$ cat src/rtl/bit_scan_iterator_pkg.sv
// bit_scan_pkg: shared types and helpers for the bit scan iterator.
//   clog2  : ceiling log2, used to size index ports
//   onehot : one-hot mask of a bit index, up to MAXW bits wide
//   state_t: scan FSM states
package bit_scan_pkg;
   localparam int MAXW = 256;
   typedef enum logic {IDLE, SCAN} state_t;
   function automatic int clog2(input int n);
      int r;
      for (r = 0; (1 << r) < n; r++);
      return r;
   endfunction
   // Callers truncate the result to their own width; w guards out-of-range indices.
   function automatic logic [MAXW-1:0] onehot(input int idx, input int w);
      return (idx < w) ? (MAXW'(1) << idx) : '0;
   endfunction
endpackage

$ cat src/rtl/bit_scan_iterator_if.sv
// bit_scan_iterator_if: vector input stream, index output stream and flush.
//   in_valid/in_ready/in_data       : vector handshake (master -> slave)
//   flush                           : synchronous abort (master -> slave)
//   out_valid/out_ready             : index beat handshake (slave -> master)
//   out_idx/out_last/out_none       : beat payload (slave -> master)
interface bit_scan_iterator_if #(parameter int WIDTH = 8);
   localparam int IDXW = bit_scan_pkg::clog2(WIDTH);
   logic             in_valid;
   logic             in_ready;
   logic [WIDTH-1:0] in_data;
   logic             flush;
   logic             out_valid;
   logic             out_ready;
   logic [IDXW-1:0]  out_idx;
   logic             out_last;
   logic             out_none;
   modport slave (input in_valid, in_data, flush, out_ready,
                  output in_ready, out_valid, out_idx, out_last, out_none);
   modport master (output in_valid, in_data, flush, out_ready,
                   input in_ready, out_valid, out_idx, out_last, out_none);
endinterface

$ cat src/rtl/bit_scan_iterator_enc.sv
// lsb_priority_enc: combinational lowest-set-bit encoder.
//   vec    : input vector
//   idx    : position of lowest set bit, 0 for a zero vector
//   single : exactly one bit set
//   zero   : no bit set
module lsb_priority_enc import bit_scan_pkg::*; #(parameter int WIDTH = 8) (
   input  logic [WIDTH-1:0]        vec,
   output logic [clog2(WIDTH)-1:0] idx,
   output logic                    single,
   output logic                    zero
);
   localparam int IDXW = clog2(WIDTH);
   // Scan from the top so the lowest set bit is the last to win.
   always_comb begin
      idx = '0;
      for (int i = WIDTH - 1; i >= 0; i--) if (vec[i]) idx = IDXW'(i);
   end
   assign zero   = ~|vec;
   assign single = !zero && ((vec & ~WIDTH'(onehot(int'(idx), WIDTH))) == '0);
endmodule

$ cat src/rtl/bit_scan_iterator.sv
// bit_scan_iterator: emits the index of every set bit of an accepted vector, lowest first.
//   clk   : clock
//   rst_n : asynchronous active-low reset
//   bus   : slave side of bit_scan_iterator_if (vector in, index beats out, flush)
module bit_scan_iterator import bit_scan_pkg::*; #(parameter int WIDTH = 8) (
   input logic                clk,
   input logic                rst_n,
   bit_scan_iterator_if.slave bus
);
   localparam int IDXW = clog2(WIDTH);
   state_t           r_state;
   logic [WIDTH-1:0] r_rem;
   logic             r_zero;
   logic [IDXW-1:0]  w_idx;
   logic             w_single;
   logic             w_empty;
   logic             w_scan;
   lsb_priority_enc #(.WIDTH(WIDTH)) u_enc (
      .vec    (r_rem),
      .idx    (w_idx),
      .single (w_single),
      .zero   (w_empty)
   );
   assign w_scan        = r_state == SCAN;
   assign bus.in_ready  = !w_scan && !bus.flush;
   assign bus.out_valid = w_scan;
   assign bus.out_idx   = w_idx;
   // rem is empty during SCAN only for an all-zero vector, whose sole beat is also last.
   assign bus.out_last  = w_scan && (w_single || w_empty);
   assign bus.out_none  = w_scan && r_zero;
   always_ff @(posedge clk or negedge rst_n) begin
      if (!rst_n) begin
         r_state <= IDLE;
         r_rem   <= '0;
         r_zero  <= 1'b0;
      end else if (bus.flush) begin
         r_state <= IDLE;
         r_rem   <= '0;
         r_zero  <= 1'b0;
      end else if (!w_scan) begin
         if (bus.in_valid) begin
            r_state <= SCAN;
            r_rem   <= bus.in_data;
            r_zero  <= ~|bus.in_data;
         end
      end else if (bus.out_ready) begin
         r_rem <= r_rem & ~WIDTH'(onehot(int'(w_idx), WIDTH));
         if (bus.out_last) begin
            r_state <= IDLE;
            r_zero  <= 1'b0;
         end
      end
   end
endmodule

$ cat src/flat_wrapper.sv
// flat-port wrapper written by rule: the top's interface ports become plain ports
module bit_scan_iterator_flat import bit_scan_pkg::*;
#(parameter int WIDTH = 8)
  (clk, rst_n, bus_in_valid, bus_in_data, bus_flush, bus_out_ready, bus_in_ready, bus_out_valid, bus_out_idx, bus_out_last, bus_out_none);
  bit_scan_iterator_if #(.WIDTH(WIDTH)) bus_i ();
  input logic clk;
  input logic rst_n;
  input wire logic [$bits(bus_i.in_valid)-1:0] bus_in_valid;
  input wire logic [$bits(bus_i.in_data)-1:0] bus_in_data;
  input wire logic [$bits(bus_i.flush)-1:0] bus_flush;
  input wire logic [$bits(bus_i.out_ready)-1:0] bus_out_ready;
  output wire logic [$bits(bus_i.in_ready)-1:0] bus_in_ready;
  output wire logic [$bits(bus_i.out_valid)-1:0] bus_out_valid;
  output wire logic [$bits(bus_i.out_idx)-1:0] bus_out_idx;
  output wire logic [$bits(bus_i.out_last)-1:0] bus_out_last;
  output wire logic [$bits(bus_i.out_none)-1:0] bus_out_none;
  assign bus_i.in_valid = bus_in_valid;
  assign bus_i.in_data = bus_in_data;
  assign bus_i.flush = bus_flush;
  assign bus_i.out_ready = bus_out_ready;
  assign bus_in_ready = bus_i.in_ready;
  assign bus_out_valid = bus_i.out_valid;
  assign bus_out_idx = bus_i.out_idx;
  assign bus_out_last = bus_i.out_last;
  assign bus_out_none = bus_i.out_none;
  bit_scan_iterator #(.WIDTH(WIDTH)) u_core (.clk(clk), .rst_n(rst_n), .bus(bus_i));
endmodule
$ cat config.mk
export PLATFORM = ihp-sg13g2
export DESIGN_NAME = bit_scan_iterator_flat
export DESIGN_NICKNAME = d
export VERILOG_FILES = /design/src/rtl/bit_scan_iterator_pkg.sv /design/src/rtl/bit_scan_iterator_if.sv /design/src/rtl/bit_scan_iterator_enc.sv /design/src/rtl/bit_scan_iterator.sv /design/src/flat_wrapper.sv
export SDC_FILE = /design/constraint.sdc
export NUM_CORES = 1
export LEC_CHECK = 0
export BUFFER_PORTS_ARGS = -buffer_cell sg13g2_buf_2
export CORE_AREA = 20 20 92 95
export DETAILED_ROUTE_END_ITERATION = 10
export DIE_AREA = 0 0 112 115
export GPL_TIMING_DRIVEN = 0
export PLACE_DENSITY = 0.44
export SLEW_MARGIN = 20
export SYNTH_ARGS = -nofsm -noshare
export SYNTH_HDL_FRONTEND = slang
export SYNTH_SLANG_ARGS = --single-unit
$ cat constraint.sdc
create_clock -name clk -period 1.2 [get_ports clk]
set_input_delay 0.24 -clock clk [delete_from_list [all_inputs] [get_ports clk]]
set_output_delay 0.24 -clock clk [all_outputs]
set_load 0.02 [all_outputs]
==> results of run 1 <==
flip-flops by register name, summed over array words and instances, names as in the netlist:
register,cells
u_core.r_zero,1
u_core.r_rem,8
u_core.bus.out_valid,1
where the power goes:
group          internal, mW  switching, mW  total [mW]
Clock                0.0919         0.0786       0.171
Sequential            0.489         0.0206       0.509
Combinational         0.114          0.144       0.257
path summary, 6_finish.rpt:
check / from / to / cells after the start
setup / recovery: u_core.r_rem[3] / bus_out_last / 5
hold / removal: rst_n / u_core.r_rem[2] / 1
setup reg to reg: u_core.r_rem[2] / u_core.r_zero / 7
hold reg to reg: u_core.r_zero / u_core.r_zero / 2
max in group asynchronous: rst_n / u_core.r_rem[5] / 2
min in group clk: bus_in_data[0] / u_core.r_rem[0] / 3
layer usage:
| layer | wire, um | GRT usage | up-vias |
|---|---|---|---|
| Metal2 | 1800 | 0.0922 | 350 |
| Metal5 | 0 | 0 | - |
| Metal1 | - | - | 421 |
| Metal3 | 1420 | 0.0598 | 7 |
| Metal4 | 50 | 0.00512 | 0 |
worst max-delay path, stage by stage, from the launching register on:
cell and delay, ps:
dfrbpq_2 200, or4_2 260, or4_1 160, nand4_1 70, and3_1 140, buf_2 100
per-stage QoR:
stage | total power, mW | hold WS (ps) | utilization | cells
final | 0.937 | 247 | 0.316 | 133
after global routing | 0.987 | 250 | 0.316 | 133
after CTS | 0.938 | 243 | 0.313 | 131
after detailed placement | 0.746 | 306 | 0.291 | 121
after global placement | 0.741 | 305 | 0.286 | 117
after floorplan | 0.658 | 284 | - | 98
cell usage after synthesis:
cell type   n
nor3_1      2
a21oi_1     9
nand2b_1    3
or4_2       1
nand4_1     1
nand2_1    11
a22oi_1     7
nor4_2      1
nor2b_1     8
buf_1       2
o21ai_1    11
a21o_1      2
dfrbpq_1   10
or4_1       1
nor4_1      2
or2_1       1
and3_1      1
a221oi_1    1
nor2_1      6
buf_4       2
inv_1       8
nand3_1     4
and2_1      4
kinds of logic after synthesis:
kind of cell    share of synthesized area
buf+inv                            0.0672
flops                               0.378
simple gates                        0.325
compound gates                      0.230
timing repair:
action | in CTS | in global routing
pin swaps | 2 | 2
endpoints found under the setup margin | 2 | 2
setup buffers | 7 | 2
gates resized for setup | 7 | 0
final cells by class:
cell class / count / area (sq um)
fill: 359 / 3510
sequential: 10 / 497
timing repair buffer: 32 / 278
multi-input combinational: 76 / 719
inverter: 8 / 43.5
buffer: 4 / 43.5
clock buffer: 3 / 43.5
==> flow_metrics.py, run 1 <==
metrics = {
    "final_layout": {
        "finalNetCount": 148,
        "layout_commonest_cell": "buf_2",
        "design_area_sq_mm": 0.00162,
        "antenna_cells": 0,
        "drive_gt1_frac": 0.248,
        "mostFrequentLayoutCells": "buf_2 (21), buf_1 (12), o21ai_1 (11), nand2_1 (11), a21oi_1 (9)",
        "syn_to_final_growth_pct": 25.4,
    },
    "clock_tree": {
        "clockBufferDepth": 2,
        "postCtsHoldBufs": 0,
        "ctsRootBufferMaster": "buf_4",
        "path_clk_slew_ps": 40,
        "clk_latency_ps": 170,
        "clock-sinks": 10,
        "cts_buffers": 3,
        "htreeDepth": 1,
        "cts_tree": "done",
    },
    "global_routing": {
        "grt_pass1_vias": 831,
        "antenna_found_initial": 0,
        "grt_pass1_wl_um": 5230,
        "gr-total-overflow": 0,
        "track_usage": 0.0379,
        "grt_max_degree": 9,
    },
    "timing": {
        "drv_slew": 0,
        "drv_fanout": 0,
        "setup_viol": 2,
        "fin_crit_ps": 1350,
        "slew_headroom": 0.893,
        "fin_skew_ps": 1.77,
        "setup_tns_ps": -221,
        "finalHoldViolCount": 0,
        "rsz0062_at_grt": "true",
        "timing.fmax_ghz": 0.740,
        "worst_slew_pin_slew_ps": 269,
        "period_share": 1.13,
        "worst_slack_ps": -151,
    },
    "die": {
        "core-area_sq_mm": 0.00514,
        "dieArea_sq_mm": 0.0129,
        "ios": 20,
        "start_util": 0.252,
        "core.rowCount": 19,
        "chipHeight_um": 115,
        "die_w_um": 112,
        "tap_cells": 0,
    },
    "pwr": {
        "power_density_mw_per_mm2": 577,
        "peakVddDrop_mv": 5.52,
        "p_leak_nw": 223,
    },
    "routing": {
        "drcViolationCount": 0,
        "drtAntennaViolNets": 0,
        "avgRoutedWirePerCell_um": 24.6,
        "via_per_inst": 5.85,
        "wl_um": 3270,
        "drt_iter0_drc": 61,
        "first_pass_iters": 3,
        "num_vias": 778,
    },
    "yosys": {
        "yosysSeqAreaShare": 0.378,
        "ys_ff_latch": 10,
        "synth_top_area_frac": 0.378,
        "synth_cells": 98,
        "synth_area_sq_mm": 0.00130,
        "yosysTopAreaCell": "dfrbpq_1",
        "synth_nets": 111,
        "synth_area_per_cell_sq_um": 13.2,
        "synth.area.top_cells": "dfrbpq_1 (38%), o21ai_1 (7.7%), a21oi_1 (6.3%), nand2_1 (6.2%), a22oi_1 (5.9%)",
        "synth-warning-count": 1,
        "synth_cell_types": 23,
    },
    "critical_path": {
        "end_kind": "output pin",
        "r2r_slack_ps": 140,
        "start_kind": "register",
        "cp.arrival_ps": 1110,
        "crit_fanout": 4,
        "cp_data_required_time_ps": 960,
        "crit_type": "reg -> out",
    },
    "run": {
        "cap_violations": 0,
    },
    "place": {
        "placedInstanceArea_sq_mm": 0.00150,
        "io_buffers": 19,
        "pre_cts_ws_ps": -122,
        "routabilityCongestion": 0.511,
        "hpwl_um": 2560,
    },
    "run_status": {
        "violations": "negative setup slack",
        "outcome": "finished, violations left",
    },
    "worst_hold_path": {
        "hold_class": "in -> async",
    },
}
Power figures use the tool's default switching activity.
==> inputs of run 2 (changes only) <==
CELL_PAD_IN_SITES_DETAIL_PLACEMENT = 1   (was default)
CELL_PAD_IN_SITES_GLOBAL_PLACEMENT = 1   (was default)
PLACE_DENSITY = 0.55   (was 0.44)
SKIP_LAST_GASP = 1   (was default)
==> flow_metrics.py, run 2 (synthesis results as in run 1) <==
metrics = {
    "die": {
        "dieArea_sq_mm": 0.0129,
        "core.rowCount": 19,
        "core-area_sq_mm": 0.00514,
        "ios": 20,
        "die_w_um": 112,
        "chipHeight_um": 115,
        "start_util": 0.252,
        "tap_cells": 0,
    },
    "final_layout": {
        "drive_gt1_frac": 0.268,
        "largest-register": "u_core.r_rem",
        "layout_commonest_cell": "buf_1",
        "mostFrequentLayoutCells": "buf_1 (20), buf_2 (19), o21ai_1 (11), nand2_1 (11)",
        "syn_to_final_growth_pct": 35.7,
        "largest_reg_flops": 8,
        "finalNetCount": 157,
        "antenna_cells": 0,
    },
    "routing": {
        "via_per_inst": 6.17,
        "drtAntennaViolNets": 0,
        "wl_um": 3750,
        "drt_iter0_drc": 40,
        "avgRoutedWirePerCell_um": 26.4,
        "num_vias": 876,
        "first_pass_iters": 4,
        "drcViolationCount": 0,
    },
    "timing": {
        "finalHoldViolCount": 0,
        "fin_skew_ps": 1.45,
        "drv_fanout": 0,
        "worst_slew_pin_slew_ps": 252,
        "worst_slack_ps": -211,
        "slew_headroom": 0.899,
        "fin_crit_ps": 1410,
        "period_share": 1.18,
        "setup_viol": 1,
        "drv_slew": 0,
        "rsz0062_at_grt": "true",
        "timing.fmax_ghz": 0.709,
        "whs_ps": 254,
    },
    "critical_path": {
        "r2r_cells": 8,
        "critPathLaunch": "u_core.r_rem[3]",
        "r2r_end": "u_core.r_zero",
        "r2r_slack_ps": 50,
        "crit_fanout": 3,
        "slowest_stage": "or4_2",
        "crit_chain": "or4_2, or4_1, nand4_1, buf_1, and3_1, buf_8",
        "cp.arrival_ps": 1170,
        "crit_type": "reg -> out",
        "r2r_start": "u_core.r_rem[2]",
        "cpPeakStageDelay_ps": 260,
        "end_kind": "output pin",
        "worstPathBufferInverterCount": 2,
        "start_kind": "register",
        "cp_data_required_time_ps": 960,
        "crit_family": "simple AND/OR/NAND/NOR gates",
    },
    "worst_hold_path": {
        "hold_start": "bus_in_data[0]",
        "hold_class": "in -> reg",
        "hold_depth": 3,
        "min_to": "u_core.r_rem[0]",
    },
    "clock_tree": {
        "cts_buffers": 3,
        "clockBufferDepth": 2,
        "ctsRootBufferMaster": "buf_4",
        "clock-sinks": 10,
        "clk_latency_ps": 170,
        "htreeDepth": 1,
        "cts_tree": "done",
        "postCtsHoldBufs": 0,
        "path_clk_slew_ps": 40,
    },
    "global_routing": {
        "grt_pass1_wl_um": 6000,
        "track_usage": 0.0429,
        "grt_pass1_vias": 985,
        "grt_max_degree": 9,
        "antenna_found_initial": 0,
        "gr-total-overflow": 0,
    },
    "pwr": {
        "peakVddDrop_mv": 3.55,
        "p_leak_nw": 208,
        "power.total_mw": 0.987,
        "power_density_mw_per_mm2": 562,
    },
    "run": {
        "cap_violations": 0,
    },
    "run_status": {
        "violations": "negative setup slack",
        "outcome": "finished, violations left",
    },
    "place": {
        "hpwl_um": 2830,
        "pre_cts_ws_ps": -159,
        "io_buffers": 19,
        "routabilityCongestion": 0.527,
    },
}
run 2: final cells by class:
cell class                      instances  area [sq um]
Timing Repair Buffer                   41           397
Inverter                                8          43.5
Buffer                                  4          43.5
Clock buffer                            3          43.5
Multi-Input combinational cell         76           729
Sequential cell                        10           501
Fill cell                             391          3380
run 2: repair_timing:
action / 4_1_cts / 5_1_grt
endpoints found under the setup margin: 2 / 6
gates resized for setup: 13 / 5
setup buffers: 15 / 7
pin swaps: 5 / 4
run 2: worst max path at each step:
| stage | end | slack (ps) | cells past startpoint |
|---|---|---|---|
| after detailed placement | bus_out_last | -160 | 5 |
| after floorplan | bus_out_last | 100 | 4 |
| after global placement | bus_out_last | -150 | 5 |
| after CTS | bus_out_last | -170 | 5 |
| final | bus_out_last | -210 | 6 |
| after global routing | bus_out_last | -300 | 8 |
run 2: power breakdown:
group          internal (mW)  switching, mW  total [mW]
logic                  0.144          0.164       0.309
registers              0.490         0.0195       0.510
clock network         0.0918         0.0767       0.169
run 2: layer usage:
metal	global-route usage	vias up	wire length [um]
Metal1	-	440	-
Metal2	0.106	425	1890
Metal3	0.0705	11	1800
Metal4	0	0	60
Metal5	0	-	0
run 2: through the flow:
step,cells,util,setup TNS [ps],area (sq um)
global placement,117,0.286,-148,1470
floorplan,98,-,0,1300
detailed placement,121,0.291,-233,1500
global route,142,0.342,-403,1760
finish,142,0.342,-211,1760
CTS,139,0.335,-326,1720
run 2: tightest hold or removal path, cell delays in order:
cell and delay, ps:
buf_2 60, nand3_1 40, o21ai_1 40
==> inputs of run 3 (changes only) <==
ABC_AREA = 0   (was default)
TNS_END_PERCENT = 10   (was default)
==> flow_metrics.py, run 3 (synthesis results as in run 1) <==
metrics = {
    "die": {
        "tap_cells": 0,
        "start_util": 0.252,
        "dieArea_sq_mm": 0.0129,
        "core.rowCount": 19,
        "die_w_um": 112,
        "core-area_sq_mm": 0.00514,
        "ios": 20,
        "chipHeight_um": 115,
    },
    "worst_hold_path": {
        "hold_class": "in -> reg",
        "hold_start": "bus_in_data[0]",
        "min_to": "u_core.r_rem[0]",
        "hold_depth": 3,
    },
    "timing": {
        "setup_viol": 4,
        "drv_fanout": 0,
        "timing.fmax_ghz": 0.706,
        "worst_slack_ps": -217,
        "period_share": 1.18,
        "slew_headroom": 0.895,
        "drv_slew": 0,
        "rsz0062_at_grt": "true",
        "whs_ps": 250,
        "worst_slew_pin_slew_ps": 263,
        "fin_skew_ps": 0.463,
        "fin_crit_ps": 1420,
        "finalHoldViolCount": 0,
    },
    "place": {
        "routabilityCongestion": 0.527,
        "hpwl_um": 2830,
        "numPlacedInstances": 121,
        "io_buffers": 19,
    },
    "pwr": {
        "internal_power_mw": 0.715,
        "peakVddDrop_mv": 2.05,
        "power.share.sequential": 0.522,
        "p_leak_nw": 210,
        "power_density_mw_per_mm2": 578,
        "p_sw_mw": 0.262,
        "swShare": 0.268,
        "clkPwrFrac": 0.177,
        "combPwrFrac": 0.301,
    },
    "clock_tree": {
        "cts_tree": "done",
        "clockBufferDepth": 2,
        "postCtsHoldBufs": 0,
        "clk_latency_ps": 170,
        "ctsRootBufferMaster": "buf_4",
        "htreeDepth": 1,
        "path_clk_slew_ps": 40,
        "cts_buffers": 3,
        "clock-sinks": 10,
    },
    "routing": {
        "first_pass_iters": 4,
        "drt_iter0_drc": 64,
        "wl_um": 3700,
        "drtAntennaViolNets": 0,
        "via_per_inst": 6.25,
        "num_vias": 881,
        "avgRoutedWirePerCell_um": 26.2,
        "drcViolationCount": 0,
    },
    "critical_path": {
        "r2r_end": "u_core.r_zero",
        "end_kind": "output pin",
        "r2r_start": "u_core.r_rem[2]",
        "start_kind": "register",
        "cp.arrival_ps": 1180,
        "crit_type": "reg -> out",
        "r2r_slack_ps": -140,
        "r2r_cells": 11,
        "cp_data_required_time_ps": 960,
        "crit_fanout": 4,
    },
    "final_layout": {
        "antenna_cells": 0,
        "finalNetCount": 156,
        "syn_to_final_growth_pct": 30.4,
        "largest_reg_flops": 8,
        "largest-register": "u_core.r_rem",
        "fin_cells": 141,
        "layout_commonest_cell": "buf_1",
        "mostFrequentLayoutCells": "buf_1 (21), buf_2 (20), o21ai_1 (11), nand2_1 (11), a21oi_1 (9)",
        "fillCellCount": 399,
        "drive_gt1_frac": 0.227,
    },
    "global_routing": {
        "grt_pass1_wl_um": 6030,
        "grt_max_degree": 9,
        "antenna_found_initial": 0,
        "track_usage": 0.0430,
        "gr-total-overflow": 0,
        "grt_pass1_vias": 982,
    },
    "run_status": {
        "violations": "negative setup slack",
        "outcome": "finished, violations left",
    },
    "run": {
        "cap_violations": 0,
    },
}
[run 3: cell count changes in the layout (fill, tap and decap cells not counted)]
cell      delta
dfrbpq_1     +2
buf_1        +1
dfrbpq_2     -2
a21oi_1      +2
buf_2        +1
buf_8        -3
a21oi_2      -2
[run 3: critical path, stage by stage, from the launching register on]
cell and delay (ps):
dfrbpq_2 200, or4_2 260, or4_1 170, nand4_1 70, buf_1 80, and3_1 140, buf_8 80
[run 3: how the worst max path moves through the flow]
| stage | slack (ps) | end | cells past startpoint | start |
|---|---|---|---|---|
| after floorplan | 100 | bus_out_last | 4 | u_core.r_rem[2] |
| after global placement | -150 | bus_out_last | 5 | u_core.r_rem[2] |
| after detailed placement | -160 | bus_out_last | 5 | u_core.r_rem[2] |
| after CTS | -170 | bus_out_last | 5 | u_core.r_rem[3] |
| after global routing | -330 | bus_out_last | 7 | u_core.r_rem[0] |
| final | -220 | bus_out_last | 6 | u_core.r_rem[2] |
[run 3: per-layer routing]
| metal | vias to the layer above | global-route usage | wire length (um) |
|---|---|---|---|
| Metal1 | 438 | - | - |
| Metal2 | 426 | 0.106 | 1830 |
| Metal3 | 17 | 0.0707 | 1750 |
| Metal4 | 0 | 0 | 120 |
| Metal5 | - | 0 | 0 |
[run 3: timing repair]
item	4_1_cts	5_1_grt
endpoints found under the setup margin	2	6
pin swaps	4	2
gates resized for setup	7	0
setup buffers	15	2
[run 3: power by group through the flow]
| stage | clock network [mW] | logic [mW] | registers, mW |
|---|---|---|---|
| 2_1_floorplan | 0 | 0.147 | 0.511 |
| 3_3_place_gp | 0 | 0.227 | 0.516 |
| 3_5_place_dp | 0 | 0.235 | 0.518 |
| 4_1_cts | 0.174 | 0.286 | 0.509 |
| 5_1_grt | 0.189 | 0.332 | 0.512 |
| 6_report | 0.173 | 0.294 | 0.510 |
[run 3: layout make-up]
type,instances,area [sq um],share of cell area
plain buffers,4,43.5,0.0258
clock buffers,3,43.5,0.0258
inverters,8,43.5,0.0258
multi-input cells,76,719,0.425
flip-flops and latches,10,497,0.294
repair buffers,40,343,0.203
[run 3: per-stage QoR]
step	setup TNS [ps]	util	setup slack, ps	total power, mW	area (sq um)
after floorplan	0	-	97.4	0.658	1300
final	-528	0.329	-217	0.977	1690
after global placement	-148	0.286	-148	0.743	1470
after global routing	-1080	0.329	-334	1.03	1690
after CTS	-455	0.326	-170	0.970	1670
after detailed placement	-233	0.291	-159	0.753	1500
